===== src/rtl/pipelined_addsub.sv =====
// Pipelined WIDTH-bit adder/subtractor: one CHUNK-bit carry slice per stage,
// global-stall valid/ready handshake, carry/overflow/zero flags on the last stage.

module pipelined_addsub_slice #(
  parameter int CHUNK = 4
) (
  input  logic [CHUNK-1:0] a,
  input  logic [CHUNK-1:0] b,
  input  logic             ci,
  output logic [CHUNK-1:0] s,
  output logic             co
);
  assign {co, s} = {1'b0, a} + {1'b0, b} + {{CHUNK{1'b0}}, ci};
endmodule

module pipelined_addsub #(
  parameter int WIDTH = 16,
  parameter int CHUNK = 4
) (
  input  logic             clk,
  input  logic             rst_n,
  input  logic             in_valid,
  output logic             in_ready,
  input  logic [WIDTH-1:0] a,
  input  logic [WIDTH-1:0] b,
  input  logic             cin,
  input  logic             sub,
  output logic             out_valid,
  input  logic             out_ready,
  output logic [WIDTH-1:0] sum,
  output logic             cout,
  output logic             ovf,
  output logic             zero
);
  localparam int STAGES = WIDTH / CHUNK;

  logic             adv;
  logic [WIDTH-1:0] b_eff;
  logic             c0;

  assign adv      = !out_valid || out_ready;
  assign in_ready = adv;
  assign b_eff    = sub ? ~b : b;
  assign c0       = sub ? ~cin : cin;

  // Stage s holds the finished low sum bits and forwards only the operand
  // bits that later stages still have to add, so every register bit is live.
  for (genvar s = 0; s < STAGES; s++) begin : st
    localparam int L = s * CHUNK;
    localparam int H = WIDTH - L;

    logic [H-1:0]       ar_i, br_i;
    logic               c_i, v_i;
    logic [CHUNK-1:0]   ps;
    logic               pc;
    logic [L+CHUNK-1:0] s_n, s_r;
    logic               c_r, v_r;

    if (s == 0) begin : g_src
      assign ar_i = a;
      assign br_i = b_eff;
      assign c_i  = c0;
      assign v_i  = in_valid;
      assign s_n  = ps;
    end else begin : g_src
      assign ar_i = st[s-1].g_fwd.ar_r;
      assign br_i = st[s-1].g_fwd.br_r;
      assign c_i  = st[s-1].c_r;
      assign v_i  = st[s-1].v_r;
      assign s_n  = {ps, st[s-1].s_r};
    end

    pipelined_addsub_slice #(.CHUNK(CHUNK)) u_slice (
      .a  (ar_i[CHUNK-1:0]),
      .b  (br_i[CHUNK-1:0]),
      .ci (c_i),
      .s  (ps),
      .co (pc)
    );

    // Bubbles advance the valid bit only; data registers keep the last beat.
    always_ff @(posedge clk) begin
      if (!rst_n) begin
        v_r <= 1'b0;
        c_r <= 1'b0;
        s_r <= '0;
      end else if (adv) begin
        v_r <= v_i;
        if (v_i) begin
          c_r <= pc;
          s_r <= s_n;
        end
      end
    end

    if (s < STAGES - 1) begin : g_fwd
      logic [H-CHUNK-1:0] ar_r, br_r;
      always_ff @(posedge clk) begin
        if (!rst_n) begin
          ar_r <= '0;
          br_r <= '0;
        end else if (adv && v_i) begin
          ar_r <= ar_i[H-1:CHUNK];
          br_r <= br_i[H-1:CHUNK];
        end
      end
    end else begin : g_flag
      logic ovf_r, zero_r;
      always_ff @(posedge clk) begin
        if (!rst_n) begin
          ovf_r  <= 1'b0;
          zero_r <= 1'b0;
        end else if (adv && v_i) begin
          ovf_r  <= (ar_i[H-1] == br_i[H-1]) && (ps[CHUNK-1] != ar_i[H-1]);
          zero_r <= (s_n == '0);
        end
      end
    end
  end

  assign out_valid = st[STAGES-1].v_r;
  assign sum       = st[STAGES-1].s_r;
  assign cout      = st[STAGES-1].c_r;
  assign ovf       = st[STAGES-1].g_flag.ovf_r;
  assign zero      = st[STAGES-1].g_flag.zero_r;
endmodule


===== config.mk =====
export PLATFORM = ihp-sg13g2
export DESIGN_NAME = pipelined_addsub
export DESIGN_NICKNAME = d
export VERILOG_FILES = /design/src/rtl/pipelined_addsub.sv
export SDC_FILE = /design/constraint.sdc
export NUM_CORES = 1
export LEC_CHECK = 0
export ABC_CLOCK_PERIOD_IN_PS = 1480
export BUFFER_PORTS_ARGS = -buffer_cell sg13g2_buf_2
export CELL_PAD_IN_SITES_DETAIL_PLACEMENT = 0
export CELL_PAD_IN_SITES_GLOBAL_PLACEMENT = 1
export CORE_AREA = 20 20 161 164
export DETAILED_ROUTE_END_ITERATION = 10
export DIE_AREA = 0 0 181 184
export GPL_ROUTABILITY_DRIVEN = 0
export GPL_TIMING_DRIVEN = 0
export MAX_ROUTING_LAYER = Metal4
export PLACE_DENSITY_LB_ADDON = 0.1
export SYNTH_ARGS = -nofsm -noshare
export SYNTH_HDL_FRONTEND = slang
export SYNTH_SLANG_ARGS = --single-unit

===== constraint.sdc =====
create_clock -name clk -period 1.48 [get_ports clk]
set_input_delay 0.222 -clock clk [delete_from_list [all_inputs] [get_ports clk]]
set_output_delay 0.222 -clock clk [all_outputs]
set_load 0.05 [all_outputs]

==> flow_metrics.tcl, run 1 <==
set metrics [dict create \
    placed_cells_incl_taps 759 \
    num_rows 37 \
    status "finished, violations left" \
    routed_wirelength_um 17300 \
    nWellTaps 0 \
    peakVddDrop_mv 20.5 \
    rr_startpoint "out_valid$_SDFFE_PN0P_" \
    yosysTopAreaCell "dfrbpq_1" \
    clkSinkCount 98 \
    portBuffers 54 \
    clockRootBuffer "buf_8" \
    crit_path_start_kind "flip-flop" \
    synth_ff_type "dfrbpq_1" \
    coreArea_um2 19700 \
    setup_viol 0 \
    vias 4192 \
    max_cap_violations 0 \
    htreeDepth 4 \
    drv_fanout 1 \
    power_density_nw_per_um2 577 \
    wl_per_cell_um 21.8 \
    synth.distinct_cells 34 \
    hold_violations 0 \
    synth.ff_latch_count 98 \
    fin_crit_sh_pct 91.1 \
    worst_slew_pin_slew_ns 0.281 \
    synth.most_common_cell "nand2_1" \
    worstPathArrival_ns 1.51 \
    syn_area_um2 9090 \
    fp.dieH_um 184 \
    worstPathRequired_ns 1.64 \
    r2r-end "sum[9]$_SDFFE_PN0P_" \
    die-area_um2 33300 \
    skew_ns 0.00399 \
    netlist_instances 577 \
    worstSetupPathType "flip-flop to flip-flop" \
    final_layout_size_suffix_gt1_share_pct 13.7 \
    die_x_um 181 \
    min-delay-start "a[8]" \
    synthToLayoutAreaGrowth_pct 25.2 \
    max_freq_mhz 742 \
    diodes 0 \
    grt_pass1_wl_um 27700 \
    regToRegSetupSlack_ns 0.13 \
    layout.cells.non_filler 793 \
    synth.top_cells.by_count "178 x nand2_1, 100 x a21oi_1, 98 x dfrbpq_1" \
    start_util_pct 46.2 \
    cp_max_fo 8 \
    drt.antenna.violating_nets 0 \
    first_pass_iters 4 \
    dp_slack_ns -0.151 \
    clk_latency_ns 0.29 \
    antenna_found_initial 0 \
    fin_nets 819 \
    slew_violations 0 \
    reg2reg_depth 10 \
    rsz0062_at_grt "false" \
    hold_depth 3 \
    post_synth.cell_area_avg_um2 15.7 \
    hold_path_end "st[0].g_fwd.ar_r[4]$_SDFFE_PN0P_" \
    postCtsHoldBufs 0 \
    initialDrtViolationCount 195 \
    fin_crit_ns 1.35 \
    violations "fanout limit" \
    yosys_warnings 1 \
    slew_headroom_pct 88.8 \
    end_kind "flip-flop" \
    cts_buffers 17 \
    grt_pass1_vias 4462 \
    netlist.area_leader.share_pct 52.8 \
    grt_start_max_net_pins 17 \
    cts_tree "built" \
    io_pins 59 \
    fin_ws_ns 0.132 \
    power_leakage_nw 571 \
    clock_path_buffers 2 \
    grt.total_usage_pct 10.2 \
    ys_seq_area_share_pct 52.8 \
    p_total_mw 6.57 \
    hpwl_um 14000 \
    via_per_inst 5.29 \
    clkTransAtPathRegs_ns 0.03 \
    hold_class "input port to flip-flop" \
    route.detailed.drc 0 \
    yosys-top-cells-area "dfrbpq_1 53%, nand2_1 14%, a21oi_1 10%" \
    gr-total-overflow 0 \
]
[flip-flops by register name, summed over array words and instances (netlist names)]
register,flops
st.v_r,3
cout,1
out_valid,1
st.g_fwd.ar_r,24
zero,1
st.c_r,3
ovf,1
st.g_fwd.br_r,24
st.s_r,24
sum,16
[through the flow]
stage          util [%]  setup TNS, ns  area [µm²]  hold WS, ns
6_report           57.8              0       11400        0.102
5_1_grt            57.8              0       11400       0.0857
3_3_place_gp       52.3              0       10300        0.277
3_5_place_dp       53.4          -1.97       10500        0.286
4_1_cts            57.6              0       11300       0.0817
2_1_floorplan         -              0        9790        0.267
[layer usage]
layer   up-vias  track usage (%)  wire length, µm
Metal1     2299                -                -
Metal2     1842             18.5             9500
Metal3       51             11.5             7490
Metal4        0           0.0686              292
Metal5        -                -                0
[final cells by class]
class | count | area, µm²
plain buffers | 36 | 336
multi-input cells | 431 | 3880
tie cells | 98 | 711
flip-flops and latches | 98 | 4800
inverters | 11 | 61.7
clock buffers | 17 | 749
clock inverters | 14 | 76.2
fillers | 1099 | 8290
repair buffers | 88 | 762
[worst max-delay path by stage]
stage	startpoint	to	slack, ns	depth (start not counted)
3_3_place_gp	rst_n	st[0].g_fwd.ar_r[8]$_SDFFE_PN0P_	0.24	5
4_1_cts	out_valid$_SDFFE_PN0P_	st[0].g_fwd.ar_r[9]$_SDFFE_PN0P_	0.05	10
2_1_floorplan	out_valid$_SDFFE_PN0P_	st[0].c_r$_SDFFE_PN0P_	0.28	6
5_1_grt	out_valid$_SDFFE_PN0P_	sum[7]$_SDFFE_PN0P_	0.02	10
3_5_place_dp	out_ready	st[0].g_fwd.ar_r[7]$_SDFFE_PN0P_	-0.15	11
6_report	out_valid$_SDFFE_PN0P_	sum[9]$_SDFFE_PN0P_	0.13	10
[power by group]
part	internal, mW	switching (mW)
Clock	1.64	0.803
Sequential	3.69	0.0376
Combinational	0.154	0.238
[repair_timing]
action	4_1_cts	5_1_grt
endpoints found under the setup margin	15	20
setup buffers	0	3
gates resized for setup	4	6
[cells by family (layout without fill, tap and decap cells)]
logic type      Yosys count  after routing  synth area share, %
flops                    98             98                 52.8
simple gates            254            254                 22.0
mux                       1              1                0.200
compound gates          136            136                 14.1
xor+xnor                 40             40                 6.39
other cells               1             98               0.0799
buf+inv                  47            166                 4.37
[critical path: stages, from the launching register on]
cell	delay (ns)
dfrbpq_1	0.18
nor2b_2	0.18
inv_2	0.06
buf_4	0.10
nand2_1	0.06
buf_4	0.10
buf_2	0.13
buf_4	0.12
buf_2	0.13
nand2_1	0.08
a21oi_1	0.08
[cell usage in the layout, fill, tap and decap left out, types with 5 or more instances in the layout]
cell and instances:
nand2b_1 6, buf_16 16, dfrbpq_1 98, xor2_1 21, a21oi_1 100, o21ai_1 25
xnor2_1 19, a221oi_1 5, and2_1 13, inv_1 24, nor2b_1 5, buf_2 77
buf_1 39, nor2_1 23, tiehi 98, nand2_1 178, nand3_1 8, buf_4 8
nor3_1 5
Note: power is estimated with default switching activity, not from simulation.
==> run 2, diff against run 1 <==
--- a/config.mk
+++ b/config.mk
@@ -12,10 +12,11 @@
 export CORE_AREA = 20 20 161 164
 export DETAILED_ROUTE_END_ITERATION = 10
 export DIE_AREA = 0 0 181 184
-export GPL_ROUTABILITY_DRIVEN = 0
+export GPL_ROUTABILITY_DRIVEN = 1
 export GPL_TIMING_DRIVEN = 0
 export MAX_ROUTING_LAYER = Metal4
 export PLACE_DENSITY_LB_ADDON = 0.1
+export SETUP_SLACK_MARGIN = 0.4
 export SYNTH_ARGS = -nofsm -noshare
 export SYNTH_HDL_FRONTEND = slang
 export SYNTH_SLANG_ARGS = --single-unit
==> flow_metrics.tcl, run 2 (synthesized netlist as in run 1, its figures left out) <==
set metrics [dict create \
    status "finished, violations left" \
    violations "fanout limit" \
    cts_tree "built" \
    die_x_um 181 \
    wl_per_cell_um 22.3 \
    via_per_inst 5.33 \
    p_int_mw 5.56 \
    drt.antenna.violating_nets 0 \
    clk_latency_ns 0.29 \
    worstPathRequired_ns 1.64 \
    slew_violations 0 \
    combPwrFrac_pct 7.3 \
    reg_top3 "st.g_fwd.ar_r: 24 flops, st.g_fwd.br_r: 24 flops, st.s_r: 24 flops" \
    power_density_nw_per_um2 541 \
    layout_commonest_cell "nand2_1" \
    final_layout_size_suffix_gt1_share_pct 21.8 \
    route.detailed.drc 0 \
    fin_util_pct 62.7 \
    crit_path_start_kind "flip-flop" \
    vias 4415 \
    end_kind "flip-flop" \
    clkPwrFrac_pct 36.8 \
    cp_max_fo 4 \
    diodes 0 \
    coreArea_um2 19700 \
    cts_buffers 17 \
    worst_slew_pin_slew_ns 0.253 \
    drv_fanout 1 \
    rsz0062_at_grt "true" \
    worstSetupPathType "flip-flop to flip-flop" \
    portBuffers 54 \
    max_freq_mhz 889 \
    hpwl_um 14300 \
    fin_crit_sh_pct 76.0 \
    place.gp.congestion 0.633 \
    start_util_pct 46.2 \
    skew_ns 0.00422 \
    gr-total-overflow 0 \
    dr_wl_metal4_um 480 \
    slew_headroom_pct 89.9 \
    power_frac_seq_pct 56.0 \
    grt.total_usage_pct 10.7 \
    clkTransAtPathRegs_ns 0.03 \
    clock_path_buffers 2 \
    routed_wirelength_um 18500 \
    metal2_length_um 10300 \
    grt_pass1_vias 4502 \
    fp.dieH_um 184 \
    antenna_found_initial 0 \
    clockRootBuffer "buf_8" \
    grt_pass1_wl_um 28800 \
    htreeDepth 4 \
    fin_crit_ns 1.13 \
    p_switching_mw 1.11 \
    die-area_um2 33300 \
    hold_class "input port to flip-flop" \
    max_cap_violations 0 \
    synthToLayoutAreaGrowth_pct 35.8 \
    clkSinkCount 98 \
    setup_viol 0 \
    io_pins 59 \
    grt_start_max_net_pins 17 \
    worstPathArrival_ns 1.29 \
    num_rows 37 \
    wl_metal3_um 7680 \
    hold_violations 0 \
    holdWs_ns 0.0979 \
    nWellTaps 0 \
    fin_nets 855 \
    switching_share_pct 16.6 \
    layout_common_cells "152 x nand2_1, 98 x tiehi, 93 x dfrbpq_1, 82 x a21oi_1, 72 x buf_2" \
    first_pass_iters 4 \
    initialDrtViolationCount 171 \
    power_leakage_nw 528 \
    peakVddDrop_mv 8.94 \
    postCtsHoldBufs 0 \
]
==> run 2: repair_timing <==
item	CTS	global route
pin swaps	19	37
setup buffers	16	23
hold endpoints to repair	0	0
setup endpoints to repair	95	83
resized for setup	61	67
==> run 2: critical path, cell delays in order (launching register included) <==
cell and delay (ns):
dfrbpq_2 0.20, o21ai_1 0.11, buf_2 0.11, a21oi_2 0.07, or4_1 0.21, nand3_1 0.09
nand3_1 0.10, o21ai_1 0.10
==> run 2: path summary, 6_finish.rpt <==
path                                    startpoint                                to  slack, ns  depth (start not counted)
hold / removal                                a[8]  st[0].g_fwd.ar_r[4]$_SDFFE_PN0P_        0.1                          3
setup / recovery  st[2].g_fwd.br_r[0]$_SDFFE_PN0P_                 zero$_SDFFE_PN0P_       0.35                          7
hold reg to reg                  zero$_SDFFE_PN0P_                 zero$_SDFFE_PN0P_       0.29                          2
setup reg to reg  st[2].g_fwd.br_r[0]$_SDFFE_PN0P_                 zero$_SDFFE_PN0P_       0.35                          7
==> run 2: area by class of cell <==
type / count / area (µm²)
Sequential cell: 98 / 4810
Clock inverter: 14 / 76.2
Multi-Input combinational cell: 431 / 4080
Fill cell: 1077 / 7330
Inverter: 11 / 65.3
Tie cell: 98 / 711
Timing Repair Buffer: 124 / 1340
Clock buffer: 17 / 749
Buffer: 36 / 515
==> run 2: per-layer routing <==
layer | up-vias | global-route usage [%] | share of wire (%)
Metal3 | 59 | 11.2 | 42
Metal5 | - | - | 0
Metal1 | 2380 | - | -
Metal2 | 1976 | 20.4 | 56
Metal4 | 0 | 0.165 | 2.6
==> run 2: metrics by stage <==
step	setup TNS [ns]	total power, mW	setup WS, ns	area (µm²)	std cells
3_3_place_gp	0	4.12	0.245	10300	728
5_1_grt	0	6.88	0.232	12300	829
4_1_cts	0	6.65	0.340	11800	806
6_report	0	6.67	0.355	12300	829
3_5_place_dp	-1.64	4.15	-0.117	10500	759
2_1_floorplan	0	4.01	0.413	9800	674
==> run 2: power groups by stage <==
stage	sequential [mW]	clock [mW]	combinational, mW
3_3_place_gp	3.76	0	0.355
6_report	3.73	2.45	0.485
2_1_floorplan	3.76	0	0.249
5_1_grt	3.74	2.60	0.538
4_1_cts	3.73	2.49	0.427
3_5_place_dp	3.76	0	0.387
==> run 3, diff against run 2 <==
--- a/config.mk
+++ b/config.mk
@@ -5,13 +5,14 @@
 export SDC_FILE = /design/constraint.sdc
 export NUM_CORES = 1
 export LEC_CHECK = 0
-export ABC_CLOCK_PERIOD_IN_PS = 1480
+export ABC_AREA = 1
+export ABC_CLOCK_PERIOD_IN_PS = 1100
 export BUFFER_PORTS_ARGS = -buffer_cell sg13g2_buf_2
 export CELL_PAD_IN_SITES_DETAIL_PLACEMENT = 0
 export CELL_PAD_IN_SITES_GLOBAL_PLACEMENT = 1
-export CORE_AREA = 20 20 161 164
+export CORE_AREA = 20 20 157 160
 export DETAILED_ROUTE_END_ITERATION = 10
-export DIE_AREA = 0 0 181 184
+export DIE_AREA = 0 0 177 180
 export GPL_ROUTABILITY_DRIVEN = 1
 export GPL_TIMING_DRIVEN = 0
 export MAX_ROUTING_LAYER = Metal4
==> constraint.sdc (replaced) <==
create_clock -name clk -period 1.1 [get_ports clk]
set_input_delay 0.165 -clock clk [delete_from_list [all_inputs] [get_ports clk]]
set_output_delay 0.165 -clock clk [all_outputs]
set_load 0.05 [all_outputs]
==> flow_metrics.tcl, run 3 <==
set metrics [dict create \
    status "finished, violations left" \
    violations "fanout limit, setup timing" \
    wl_per_cell_um 23.1 \
    final_layout_size_suffix_gt1_share_pct 28.2 \
    rsz0062_at_grt "true" \
    drt.antenna.violating_nets 0 \
    peakVddDrop_mv 14.9 \
    clkSinkCount 98 \
    hold_class "input port to flip-flop" \
    min-delay-start "a[14]" \
    end_kind "flip-flop" \
    rr_startpoint "out_valid$_SDFFE_PN0P_" \
    hold_violations 0 \
    synth.ff_latch_count 98 \
    setup_tns_ns -0.648 \
    grt_start_max_net_pins 17 \
    grt_pass1_wl_um 27600 \
    crit_path_start_kind "flip-flop" \
    fin_crit_ns 1.17 \
    fp.dieH_um 180 \
    syn_area_um2 8440 \
    io_pins 59 \
    fin_util_pct 68.2 \
    reg_top3 "st.g_fwd.ar_r: 24 flops, st.g_fwd.br_r: 24 flops, st.s_r: 24 flops" \
    max_freq_mhz 858 \
    drv_fanout 1 \
    cpLargestDelayFamily "buffers and inverters" \
    clkTransAtPathRegs_ns 0.04 \
    grt.total_usage_pct 10.6 \
    synthToLayoutAreaGrowth_pct 50.4 \
    cpMaxStageDelayCell "dfrbpq_2" \
    clockRootBuffer "buf_4" \
    worst_slew_pin_slew_ns 0.245 \
    yosys-top-cells-area "dfrbpq_1 57%, a21oi_1 11%, o21ai_1 10%" \
    skew_ns 0.00350 \
    die-area_um2 31900 \
    start_util_pct 45.4 \
    cp_max_fo 8 \
    htreeDepth 4 \
    setup_viol 22 \
    gr-total-overflow 0 \
    route.detailed.drc 0 \
    cpPeakStageDelay_ns 0.19 \
    r2r-end "st[1].g_fwd.br_r[7]$_SDFFE_PN0P_" \
    worstPathArrival_ns 1.38 \
    via_per_inst 5.16 \
    vias 4006 \
    fin_ws_ns -0.0655 \
    fillers 883 \
    dp_slack_ns -0.341 \
    hold_path_end "st[0].g_fwd.ar_r[10]$_SDFFE_PN0P_" \
    yosys_warnings 1 \
    cts_buffers 17 \
    routed_wirelength_um 17900 \
    hpwl_um 12900 \
    max_cap_violations 0 \
    fin_crit_sh_pct 106 \
    diodes 0 \
    grt_pass1_vias 4142 \
    crit_top_cell "buf_2" \
    fin_nets 803 \
    num_rows 36 \
    netlist.area_leader.share_pct 56.9 \
    layout_commonest_cell "tiehi" \
    portBuffers 56 \
    post_synth.cell_area_avg_um2 16.8 \
    worstPathRequired_ns 1.32 \
    reg2reg_depth 11 \
    path_buf_inv 7 \
    regToRegSetupSlack_ns -0.07 \
    antenna_found_initial 0 \
    coreArea_um2 18600 \
    synth_ff_type "dfrbpq_1" \
    slew_headroom_pct 90.2 \
    clock_path_buffers 2 \
    netlist_instances 502 \
    holdWs_ns 0.0361 \
    synth.top_cells.by_count "98 x a21oi_1, 98 x dfrbpq_1, 96 x o21ai_1" \
    ys_seq_area_share_pct 56.9 \
    hold_depth 3 \
    cts_tree "built" \
    worstSetupPathType "flip-flop to flip-flop" \
    power_density_nw_per_um2 649 \
    power_leakage_nw 485 \
    layout_common_cells "98 x tiehi, 96 x o21ai_1, 77 x inv_1, 75 x dfrbpq_1" \
    worstPathCellList "nand2b_1 > buf_8 > buf_2 > buf_2 > nand2_2 > buf_2 > inv_4 > buf_8 > buf_16 > o21ai_1 > a21oi_1" \
    yosysTopAreaCell "dfrbpq_1" \
    nWellTaps 0 \
    initialDrtViolationCount 204 \
    first_pass_iters 4 \
    die_x_um 177 \
    slew_violations 0 \
    place.gp.congestion 0.634 \
    synth.distinct_cells 24 \
    clk_latency_ns 0.34 \
]
[run 3: cells by family (layout without fill, tap and decap cells)]
logic type	after synthesis	count (layout)	synth area share (%)
simple gates	66	66	6.71
other cells	1	98	0.0860
buf+inv	98	276	7.76
flops	98	98	56.9
xor+xnor	43	43	7.39
compound gates	196	196	21.2
[run 3: layout make-up]
| cell class | instances | area, µm² | share of cell area, % |
|---|---|---|---|
| Timing Repair Buffer | 147 | 2360 | 18.6 |
| Multi-Input combinational cell | 305 | 3200 | 25.2 |
| Inverter | 67 | 394 | 3.10 |
| Sequential cell | 98 | 4840 | 38.2 |
| Clock inverter | 14 | 76.2 | 0.600 |
| Tie cell | 98 | 711 | 5.60 |
| Buffer | 31 | 711 | 5.60 |
| Clock buffer | 17 | 392 | 3.09 |
[run 3: timing repair]
item	4_1_cts	5_1_grt
gates resized for setup	187	27
pin swaps	27	31
setup endpoints to repair	119	119
hold buffers	0	0
cloned	0	0
setup buffers	52	10
[run 3: how the worst max path moves through the flow]
| stage | startpoint | end | slack (ns) | depth (start not counted) |
|---|---|---|---|---|
| 2_1_floorplan | out_valid$_SDFFE_PN0P_ | zero$_SDFFE_PN0P_ | 0.06 | 9 |
| 3_3_place_gp | out_ready | zero$_SDFFE_PN0P_ | -0.16 | 10 |
| 3_5_place_dp | out_ready | st[2].s_r[10]$_SDFFE_PN0P_ | -0.34 | 10 |
| 4_1_cts | out_valid$_SDFFE_PN0P_ | zero$_SDFFE_PN0P_ | -0.02 | 9 |
| 5_1_grt | out_valid$_SDFFE_PN0P_ | st[1].g_fwd.br_r[7]$_SDFFE_PN0P_ | -0.16 | 11 |
| 6_report | out_valid$_SDFFE_PN0P_ | st[1].g_fwd.br_r[7]$_SDFFE_PN0P_ | -0.07 | 11 |
[run 3: where the power goes]
part / switching (mW) / total [mW] / internal, mW
logic: 0.512 / 1.04 / 0.527
registers: 0.0796 / 5.15 / 5.07
clock network: 0.910 / 2.05 / 1.14
total: 1.50 / 8.24 / 6.74
[run 3: routing by layer]
metal   global-route usage, %  part of all wire, %  wire length [µm]  vias up
Metal2                   21.0                   58             10400     1747
Metal5                      -                    0                 0        -
Metal1                      -                    -                 -     2182
Metal3                   10.8                   38              6890       77
Metal4                      0                  3.7               669        0
[run 3: worst reg2reg max path: cells and delay by family (launching register included)]
family,cells,stage delay [ns]
buffers and inverters,7,0.55
and+or+nand+nor,2,0.15
DFF,1,0.19
AOI/OAI and AO/OA,2,0.16
[run 3: through the flow]
step | instances | power [mW] | cell area, µm²
global placement | 655 | 5.86 | 9910
detailed placement | 684 | 5.91 | 10100
finish | 777 | 8.24 | 12700
CTS | 767 | 8.24 | 12400
floorplan | 599 | 5.68 | 9400
global route | 777 | 8.53 | 12700
